--- config.mk ---
export PLATFORM = ihp-sg13g2
export DESIGN_NAME = reg_wb_arbiter
export DESIGN_NICKNAME = d
export VERILOG_FILES = /design/src/rtl/reg_wb_pkg.sv /design/src/rtl/reg_wb_arbiter_rr_pick.sv /design/src/rtl/reg_wb_arbiter.sv
export SDC_FILE = /design/constraint.sdc
export NUM_CORES = 1
export LEC_CHECK = 0
export BUFFER_PORTS_ARGS = -buffer_cell sg13g2_buf_2
export CORE_MARGIN = 25
export CORE_UTILIZATION = 40
export CTS_CLUSTER_DIAMETER = 100
export CTS_CLUSTER_SIZE = 5
export DETAILED_ROUTE_END_ITERATION = 10
export PLACE_DENSITY = 0.7
export SYNTH_ARGS = -nofsm -noshare
export SYNTH_HDL_FRONTEND = slang
export SYNTH_SLANG_ARGS = --single-unit
--- constraint.sdc ---
create_clock -name clk -period 4.5 [get_ports clk]
set_input_delay 0.675 -clock clk [delete_from_list [all_inputs] [get_ports clk]]
set_output_delay 0.675 -clock clk [all_outputs]
set_load 0.02 [all_outputs]
--- src/rtl/reg_wb_pkg.sv ---
// Shared parameters, requester indices and request payload for the writeback arbiter.
package reg_wb_pkg;

  localparam int unsigned NREQ = 5;
  localparam int unsigned NWP  = 2;
  localparam int unsigned AW   = 5;
  localparam int unsigned DW   = 32;
  localparam int unsigned NREG = 32;
  localparam int unsigned PW   = $clog2(NREQ);

  localparam int unsigned REQ_MOV  = 0;
  localparam int unsigned REQ_ALU  = 1;
  localparam int unsigned REQ_JUMP = 2;
  localparam int unsigned REQ_FPU  = 3;
  localparam int unsigned REQ_IMM  = 4;

  typedef struct packed {
    logic          valid;
    logic [AW-1:0] addr;
    logic [DW-1:0] data;
  } wb_req_t;

endpackage

--- src/rtl/reg_wb_arbiter_rr_pick.sv ---
// Find-first set bit of an eligibility mask, scanning upward from a rotating pointer.
module rr_pick
  import reg_wb_pkg::*;
(
  input  logic [NREQ-1:0] mask,
  input  logic [PW-1:0]   ptr,
  output logic            found,
  output logic [PW-1:0]   idx
);

  // Scan ptr, ptr+1, ... mod NREQ and keep the first eligible index
  always_comb begin
    int unsigned j;
    j     = 0;
    found = 1'b0;
    idx   = '0;
    for (int unsigned i = 0; i < NREQ; i++) begin
      j = 32'(ptr) + i;
      if (j >= NREQ) j = j - NREQ;
      if (!found && mask[PW'(j)]) begin
        found = 1'b1;
        idx   = PW'(j);
      end
    end
  end

endmodule

--- src/rtl/reg_wb_arbiter.sv ---
// Register-file writeback arbiter: round-robin grant of up to NWP non-conflicting
// writes per cycle into a registered write-port stage, plus pending-write mask.
// Optional feature macro: REG_WB_ZERO_EN (address 0 hard-wired zero, bypassed).
module reg_wb_arbiter
  import reg_wb_pkg::*;
(
  input  logic                 clk,
  input  logic                 reset,
  input  logic [NREQ-1:0]      req_valid,
  input  logic [NREQ*AW-1:0]   req_addr,
  input  logic [NREQ*DW-1:0]   req_data,
  output logic [NREQ-1:0]      req_ready,
  output logic [NWP-1:0]       wp_en,
  output logic [NWP*AW-1:0]    wp_addr,
  output logic [NWP*DW-1:0]    wp_data,
  output logic [NREG-1:0]      pend_mask
);

  wb_req_t              req [NREQ];
  logic [NREQ-1:0]      zero_hit;
  logic [NREQ-1:0]      base_elig;
  logic [NREQ-1:0]      granted;
  logic [NWP-1:0]       pick_found;
  logic [NWP*PW-1:0]    pick_idx;

  logic [PW-1:0]        rr_ptr_q, rr_ptr_d;
  logic [NWP-1:0]       wp_en_q, wp_en_d;
  logic [NWP*AW-1:0]    wp_addr_q, wp_addr_d;
  logic [NWP*DW-1:0]    wp_data_q, wp_data_d;

  // Unpack the flat request buses and flag address-0 bypass requests
  always_comb begin
    for (int unsigned i = 0; i < NREQ; i++) begin
      req[i].valid = req_valid[i];
      req[i].addr  = req_addr[i*AW +: AW];
      req[i].data  = req_data[i*DW +: DW];
`ifdef REG_WB_ZERO_EN
      zero_hit[i]  = req_valid[i] && (req_addr[i*AW +: AW] == '0);
`else
      zero_hit[i]  = 1'b0;
`endif
      base_elig[i] = req[i].valid && !zero_hit[i];
    end
  end

  // Pick chain: each stage drops the previous winner and everything sharing its address
  for (genvar p = 0; p < NWP; p++) begin : g_pick
    logic [NREQ-1:0] mask;
    logic            found;
    logic [PW-1:0]   idx;

    if (p == 0) begin : g_head
      assign mask = base_elig;
    end else begin : g_tail
      // Remove the earlier grant and its same-address competitors
      always_comb begin
        mask = g_pick[p-1].mask;
        for (int unsigned i = 0; i < NREQ; i++) begin
          if (g_pick[p-1].found && (req[i].addr == req[g_pick[p-1].idx].addr)) begin
            mask[i] = 1'b0;
          end
        end
      end
    end

    rr_pick u_pick (
      .mask  (mask),
      .ptr   (rr_ptr_q),
      .found (found),
      .idx   (idx)
    );

    assign pick_found[p]          = found;
    assign pick_idx[p*PW +: PW]   = idx;
  end

  // Combinational handshake: arbitration winners plus zero-register bypass, gated by reset
  always_comb begin
    granted = '0;
    for (int unsigned p = 0; p < NWP; p++) begin
      if (pick_found[p]) granted[pick_idx[p*PW +: PW]] = 1'b1;
    end
    req_ready = reset ? '0 : (granted | zero_hit);
  end

  // Next output stage and round-robin pointer from this cycle's grants
  always_comb begin
    logic [PW-1:0] sel;
    sel       = '0;
    wp_en_d   = '0;
    wp_addr_d = wp_addr_q;
    wp_data_d = wp_data_q;
    rr_ptr_d  = rr_ptr_q;
    for (int unsigned p = 0; p < NWP; p++) begin
      sel = pick_idx[p*PW +: PW];
      if (pick_found[p]) begin
        wp_en_d[p]            = 1'b1;
        wp_addr_d[p*AW +: AW] = req[sel].addr;
        wp_data_d[p*DW +: DW] = req[sel].data;
        rr_ptr_d              = (sel == PW'(REQ_IMM)) ? PW'(REQ_MOV) : sel + PW'(1);
      end
    end
  end

  // State registers; reset drops any in-flight write
  always_ff @(posedge clk) begin
    if (reset) begin
      rr_ptr_q  <= '0;
      wp_en_q   <= '0;
      wp_addr_q <= '0;
      wp_data_q <= '0;
    end else begin
      rr_ptr_q  <= rr_ptr_d;
      wp_en_q   <= wp_en_d;
      wp_addr_q <= wp_addr_d;
      wp_data_q <= wp_data_d;
    end
  end

  // Pending-write mask decoded from the output stage only
  always_comb begin
    pend_mask = '0;
    for (int unsigned p = 0; p < NWP; p++) begin
      if (wp_en_q[p]) pend_mask[wp_addr_q[p*AW +: AW]] = 1'b1;
    end
  end

  assign wp_en   = wp_en_q;
  assign wp_addr = wp_addr_q;
  assign wp_data = wp_data_q;

endmodule

# Word-level counts from Yosys, hierarchy flattened
# Index checks and enable logic that the tools add are counted.
# totals
regBits	79
latchBits	0
ram_bits	0
rom_bits	0
in_bits	192
out_inout_bits	113
elab_cells	149
mem_count	0
# op_classes
n_addsub	11
mul	0
n_div	0
order_cmp	20
eq_ne	7
shifts	0
n_mux	75
bitwise_logic	4
reduce_logical	26
# ops
cell	count
$bmux W38 S3	2
$mux W37	4
$mux W32	2
$mux W3	19
$or A32 B32 Y32	1
$mux W1	31
$bmux W1 S3	10
$lt A3 B4 Y1 const B	7
$eq A5 B5 Y1	5
$logic_and A1 B1 Y1	17
$ge A4 B3 Y1 const B	4
$mux W5	3
$sub A3 B3 Y3 const B	5
$lt A5 B6 Y1 const B	2
$demux W1 S5	2
$ge A5 B1 Y1 const B	2
$add A3 B2 Y4 const B	2
$ge A4 B4 Y1 const B	2
$logic_not A1 Y1	8
$not A3 Y4	2
$add A3 B1 Y3 const B	2
$demux W1 S3	2
$eq A3 B3 Y1 const B	2
$ge A3 B1 Y1 const B	2
5 further kinds	5

# Longest topological paths before layout
# Gate-level depths: netlist (run 1).
# logic_depth
ltp_word	46
ltp_mapped	31

# By module
# From an unflattened synthesis (run 1), not the netlist that was laid out.
# hier_totals
hier_cells	1074
area_unflattened_um2	15723.4
# modules_own_cells
module	instances	cells_per_inst	area_per_inst_um2
reg_wb_arbiter	1	852	13165.4
rr_pick	2	111	1279.0

# Least setup slack after synthesis (run 1)
# No wires, ideal clock.
# synth_path
path_kind	input port to output port
startpoint	input req_valid[1]
endpoint	output req_ready[2]
arrival_time_ns	3.910
t_required_ns	3.825
slack_ns	-0.085
stages	26
n_path_buf	7
cell_sequence	buf_4 > or4_2 > o21ai_1 > nor4_2 > a221oi_1 > buf_4 > nand2_2 > a21o_1 > buf_2 > a221oi_1 > nand2b_1 > mux2_1 > nor4_1 > nand4_1 > buf_4 > a221oi_1 > a221oi_1 > buf_4 > or4_1 > nor3_2 > a21o_2 > a221oi_1 > buf_8 > buf_16 > o21ai_1 > nor2b_1
# synth_between
elab_chain_len	44
elab_cells_between_ends	89
classes_between	order compare: 4; eq/ne: 5; mux: 55; bitwise: 2; reduce/logical: 23
# synth_lines
item	line_no	rtl
start, declared	reg_wb_arbiter.sv:9	input logic [NREQ-1:0] req_valid,
$bmux W1 S3	reg_wb_arbiter_rr_pick.sv:20	if (!found && mask[PW'(j)]) begin
$mux W1 (not written as such)	reg_wb_arbiter_rr_pick.sv:20	
$mux W1	reg_wb_arbiter_rr_pick.sv:20	
$logic_not A1 Y1	reg_wb_arbiter_rr_pick.sv:20	
$logic_and A1 B1 Y1	reg_wb_arbiter_rr_pick.sv:20	
$mux W1	reg_wb_arbiter_rr_pick.sv:20	
$logic_not A1 Y1	reg_wb_arbiter_rr_pick.sv:20	
$logic_and A1 B1 Y1	reg_wb_arbiter_rr_pick.sv:20	
(+28 left out)	n/a	
$mux W3	reg_wb_arbiter_rr_pick.sv:20	
$lt A3 B4 Y1 (not written as such) / $ge A3 B1 Y1 (equally long branches)	reg_wb_arbiter.sv:81	if (pick_found[p]) granted[pick_idx[p*PW +: PW]] = 1'b1;
$logic_and A1 B1 Y1 (not written as such)	reg_wb_arbiter.sv:81	
$mux W1 (not written as such)	reg_wb_arbiter.sv:81	
$demux W1 S3	reg_wb_arbiter.sv:81	
$or A5 B5 Y5 (no source line)	n/a	
$mux W5 *	reg_wb_arbiter.sv:81	
$mux W5 *	reg_wb_arbiter.sv:83	req_ready = reset ? '0 : (granted | zero_hit);
end, declared	reg_wb_arbiter.sv:12	output logic [NREQ-1:0] req_ready,
# Every way passes the cells marked *; elsewhere a longest branch is shown, timed or not. The select of a mux whose other input is x is not followed.

# Final worst setup path (run 1)
# layout_path
startpoint	input req_valid[2]
endpoint	output req_ready[2]
# The elaborated chain is that of the path after synthesis.

==> results of run 1 <==
-- power groups by stage --
| stage | sequential (mW) | clock, mW | combinational [mW] |
|---|---|---|---|
| 6_report | 1.51 | 0.775 | 5.30 |
| 5_1_grt | 1.53 | 0.808 | 5.66 |
| 4_1_cts | 1.51 | 0.782 | 5.10 |
| 3_5_place_dp | 1.51 | 0 | 4.92 |
| 3_3_place_gp | 1.51 | 0 | 4.86 |
| 2_1_floorplan | 1.61 | 0 | 3.54 |
-- repair_timing --
action                                  in CTS  in global routing
endpoints found under the setup margin       5                 40
pin swaps                                   35                 33
resized for setup                           42                 31
setup buffers                               53                 25
-- layer usage --
layer | vias to the layer above | GRT usage, % | wire length [um]
Metal1 | 5613 | - | -
Metal5 | - | 0 | 93
Metal4 | 16 | 0.682 | 3830
Metal2 | 5292 | 27.5 | 27100
Metal3 | 607 | 19.0 | 26800
-- logic make-up (layout without fill, tap and decap cells) --
group	Yosys count	count (layout)	share of synthesized area, %
compound gates	391	391	25.3
simple gates	366	366	20.1
buf+inv	285	845	15.7
mux	80	80	13.7
flops	79	79	23.8
xor+xnor	15	15	1.34
other cells	1	79	0.0447
-- metrics by stage --
stage                     area [um^2]  total power [mW]  std cells  setup WS [ps]
final                           21900              7.59       1855           -315
after global routing            21900              8.00       1855           -504
after CTS                       21600              7.39       1839          -68.6
after detailed placement        20300              6.43       1770           -289
after global placement          20300              6.36       1770           -213
after floorplan                 16800              5.15       1295          0.157
-- registers in the layout, summed over array words and instances (netlist names) --
register	flops
wp_en	2
wp_data	64
rr_ptr_q	3
wp_addr	10
-- worst paths after layout --
check	end	start	cells past startpoint	slack, ps
worst max-delay path	req_ready[2]	req_valid[2]	27	-310
worst min-delay path	wp_data[3]	wp_data[3]	2	290
worst max register to register	wp_data[51]	rr_ptr_q[0]	29	180
worst min register to register	wp_data[3]	wp_data[3]	2	290
-- critical path: stages --
cell and delay (ps):
buf_8 60, nand2b_2 130, a22oi_1 100, a221oi_1 90, buf_2 110, buf_1 70, o21ai_1 80, o21ai_1 100
a221oi_1 180, buf_2 160, buf_1 90, nand4_1 100, a221oi_1 240, nor2_2 120, buf_1 90, xnor2_1 90
nand4_1 190, a221oi_1 200, a221oi_1 130, or4_1 240, nor3_2 150, a21o_2 140, a221oi_1 80, buf_2 140
o21ai_1 120, nor2b_2 140, buf_8 100
-- final cells by class --
class | instances | area, um^2 | share of cell area [%]
Clock buffer | 17 | 749 | 3.43
Clock inverter | 1 | 5.44 | 0.0249
Inverter | 168 | 920 | 4.21
Multi-Input combinational cell | 852 | 9900 | 45.3
Sequential cell | 79 | 3880 | 17.7
Tie cell | 79 | 573 | 2.62
Timing Repair Buffer | 659 | 5830 | 26.7
-- cells in the mapped netlist (26+ instances only) --
| cell type | n | share of area (%) |
|---|---|---|
| o21ai_1 | 178 | 9.9 |
| buf_4 | 33 | 3.0 |
| mux2_1 | 41 | 4.6 |
| nor3_1 | 26 | 1.5 |
| nor2_1 | 60 | 2.7 |
| a21oi_1 | 69 | 3.9 |
| mux4_1 | 39 | 9.2 |
| buf_1 | 50 | 2.2 |
| dfrbpq_1 | 79 | 24 |
| a221oi_1 | 71 | 6.3 |
| nand2_1 | 112 | 5.0 |
| a22oi_1 | 55 | 3.7 |
| inv_1 | 165 | 5.5 |
==> reports/metrics.csv, run 1 <==
metric,value,unit
hp-class,reg2reg,
avgSynthCellArea,13.3,um^2
cts_sinks,79,
clk_pin_slew,30,ps
grt_use_total,11.6,%
grt_max_degree,17,
vdd_drop_max,7350,uV
worstPathRequired,3830,ps
grt-ovfl-total,0,
ys_seq_area_share,23.8,%
status,"complete, but fails checks",
layout_common_cells,"buf_2, buf_1, o21ai_1",
root_buffer,buf_8,
drt_iter0_markers,1118,
fin_skew,8.50,ps
drive_gt1_share,24.1,%
timing.hold.ws,286,ps
arrival,4140,ps
taps,0,
crit_path_end_kind,primary output,
setup_viol,5,
period_share,107,%
cp-start-kind,input port,
synth.cell_area,16200,um^2
n_antenna_cell,0,
io_pins,305,
post-route-min-period,4810,ps
worst_pin_slew,425,ps
chipWidth,251,um
crit_fanout,6,
comb_power_share,69.9,%
area_delta_synth_final,34.6,%
grt_pass1_vias,11252,
clock_latency,300,ps
final_common_cell,buf_2,
wl_per_cell,31.1,um
drv_slew,0,
first_pass_iters,5,
p_switching,3.15,mW
maxCapViolCount,0,
yosysUniqueCellTypes,44,
route.vias.total,11528,
routed_wl,57800,um
synthFlopType,dfrbpq_1,
n_fill_cell,2337,
synth_cells,1217,
p_sw_share,41.5,%
drv_fanout,1,
setup_slack,-315,ps
antenna_found_initial,0,
grt_first_pass_wirelength,83300,um
worstSetupPathType,in2out,
powerDensity,347,nW/um^2
die_h,251,um
die-area,63200,um^2
fin_tns_setup,-1380,ps
slew_headroom,83.0,%
violations,"fanout limit, setup timing",
cts_tree,done,
hold_viol_final,0,
cellLeakagePower,1220,nW
yosys_warnings,1,
cts_buffer_depth,2,
pwr-share-seq,19.9,%
core_region_area,39400,um^2
nets,2048,
holdBufCountCts,0,
grt_setup_unrepaired,yes,
routed_via_density,6.21,
antenna_left,0,
gp_congestion,0.637,
ys_ff_latch,79,
p_int,4.44,mW
final_core_util,55.4,%
fmax,208,MHz
dp_hpwl,48100,um
p_clk_share,10.2,%
cts_buffers,17,
drcViolationCount,0,
fp-row-count,52,
port_buffers,304,
cts_htree_levels,4,
start_util,41.2,%
No activity file was read; power rests on OpenSTA's default activity.
==> inputs of run 2 (changes only) <==
Settings changed: GPL_TIMING_DRIVEN set to 0, MAX_ROUTING_LAYER set to Metal4.
==> run 2 against run 1 <==
  * The flow still finishes with violations (fanout limit, setup timing)
  * Cell count is 0.70% higher
  * Critical path depth is 6 higher
  * Count of clock-buffer cells in the layout stayed put
  * Die area stayed put
  * Sequential power hardly changed
  * Design area is 8.0% higher
  * Critical path type unchanged
  * First-iteration DRC count is 14% higher
  * Total power is 16% higher
  * Hold slack better by 0.68 ps
  * Sequential share of layout area is 1.3 points lower
  * Register-to-register slack worse by 430 ps
  * Critical endpoint unchanged
  * Clock power hardly changed
==> reports/metrics.csv, run 2 (synthesized netlist as in run 1, its figures left out) <==
metric,value,unit
status,"complete, but fails checks",
violations,"fanout limit, setup timing",
slowest_stage,a221oi_1,
powerDensity,374,nW/um^2
timing.rr.end,wp_data[55],
wl_metal2,29300,um
period_share,117,%
grt_pass1_vias,11728,
route.vias.total,12390,
gp_congestion,0.771,
dp_hpwl,49100,um
maxCapViolCount,0,
setup_viol,42,
die_h,251,um
cts_buffer_depth,2,
start_util,41.2,%
root_buffer,buf_8,
cts_sinks,79,
nets,2061,
drt_iter0_markers,1275,
final_common_cell,buf_2,
p_clk_share,8.8,%
holdPathStages,2,
cp-start-kind,input port,
p_int,5.27,mW
critPathLaunch,req_valid[0],
cts_buffers,17,
clk_pin_slew,30,ps
grt_first_pass_wirelength,90300,um
regArea,3880,um^2
cellLeakagePower,1180,nW
antenna_found_initial,0,
port_buffers,298,
crit_path_end_kind,primary output,
slowest_delay,320,ps
pwr-share-seq,16.8,%
wl_per_cell,34.4,um
grt_max_degree,17,
r2r_slack,-250,ps
n_fill_cell,2157,
fin_skew,4.30,ps
post-route-min-period,5280,ps
worstHoldStart,wp_data[17],
fp-row-count,52,
routed_via_density,6.63,
worstPathRequired,3830,ps
worst_pin_slew,382,ps
cts_tree,done,
drive_gt1_share,27.9,%
timing.hold.ws,287,ps
drv_slew,0,
drcViolationCount,0,
fmax,189,MHz
p_sw_share,40.2,%
holdPathEnd,wp_data[17],
largest_reg_flops,64,
grt_use_total,17.6,%
grt-ovfl-total,0,
p_switching,3.55,mW
vdd_drop_max,8040,uV
timing.rr.start,rr_ptr_q[1],
antenna_left,0,
first_pass_iters,5,
comb_power_share,74.4,%
setup_slack,-785,ps
drv_fanout,1,
taps,0,
hp-class,reg2reg,
rr_worst_depth,39,
worstSetupPathType,in2out,
clock_latency,300,ps
wl_metal4,6500,um
n_antenna_cell,0,
arrival,4610,ps
chipWidth,251,um
layout_common_cells,"buf_2, buf_1, o21ai_1",
hold_viol_final,0,
cts_htree_levels,4,
slew_headroom,84.8,%
io_pins,305,
multi_input_area,9950,um^2
grt_setup_unrepaired,yes,
die-area,63200,um^2
wl_metal3,28500,um
routed_wl,64300,um
crit_fanout,5,
core_region_area,39400,um^2
holdBufCountCts,0,
area_delta_synth_final,45.4,%
fin_tns_setup,-9220,ps
[run 2: cell count changes in the layout (fill, tap and decap cells not counted), sizes merged]
| cell | change |
|---|---|
| buf | +13 |
[run 2: power by group through the flow]
stage	combinational, mW	clock [mW]	sequential, mW
after floorplan	3.54	0	1.61
after global placement	4.93	0	1.48
after detailed placement	5.21	0	1.49
after CTS	5.99	0.782	1.48
after global routing	6.89	0.806	1.50
final	6.56	0.774	1.48
[run 2: area by class of cell]
type | count | area share (%)
Buffer | 113 | 7.53
Clock buffer | 17 | 3.17
Clock inverter | 1 | 0.0231
Inverter | 168 | 3.93
Multi-Input combinational cell | 852 | 42.2
Sequential cell | 79 | 16.4
Tie cell | 79 | 2.43
Timing Repair Buffer | 559 | 24.3
[run 2: metrics by stage]
step                      setup slack, ps  utilization (%)  total power [mW]  cells  cell area (um^2)
after floorplan                     0.157                -              5.15   1295             16800
after global placement               -813             49.5              6.41   1593             19500
after global routing                -1010             59.8              9.20   1868             23600
after CTS                            -536             58.6              8.26   1862             23100
final                                -785             59.8              8.82   1868             23600
after detailed placement            -1880             51.1              6.70   1677             20100
[run 2: how the worst max path moves through the flow]
stage                    to  slack (ps)  cells after the start
6_report       req_ready[2]        -780                     33
5_1_grt        req_ready[2]       -1010                     36
4_1_cts        req_ready[3]        -540                     30
3_5_place_dp   req_ready[3]       -1880                     32
3_3_place_gp   req_ready[2]        -810                     27
2_1_floorplan  req_ready[2]         0.2                     28
[run 2: per-layer routing]
metal,vias to the layer above,track usage [%],part of all wire [%]
Metal4,0,1.10,10
Metal2,5743,30.9,46
Metal5,-,-,0
Metal3,997,20.1,44
Metal1,5650,-,-
[run 2: repair_timing]
item	CTS	global route
setup endpoints to repair	46	45
gates resized for setup	159	60
pin swaps	65	40
setup buffers	173	33
[run 2: worst max-delay path, delay by kind of cell]
| family | cells | cell delay (ps) |
|---|---|---|
| and+or+nand+nor | 8 | 1140 |
| xor gates and xnor gates | 1 | 110 |
| AOI/OAI and AO/OA | 10 | 1350 |
| buffers and inverters | 14 | 1350 |
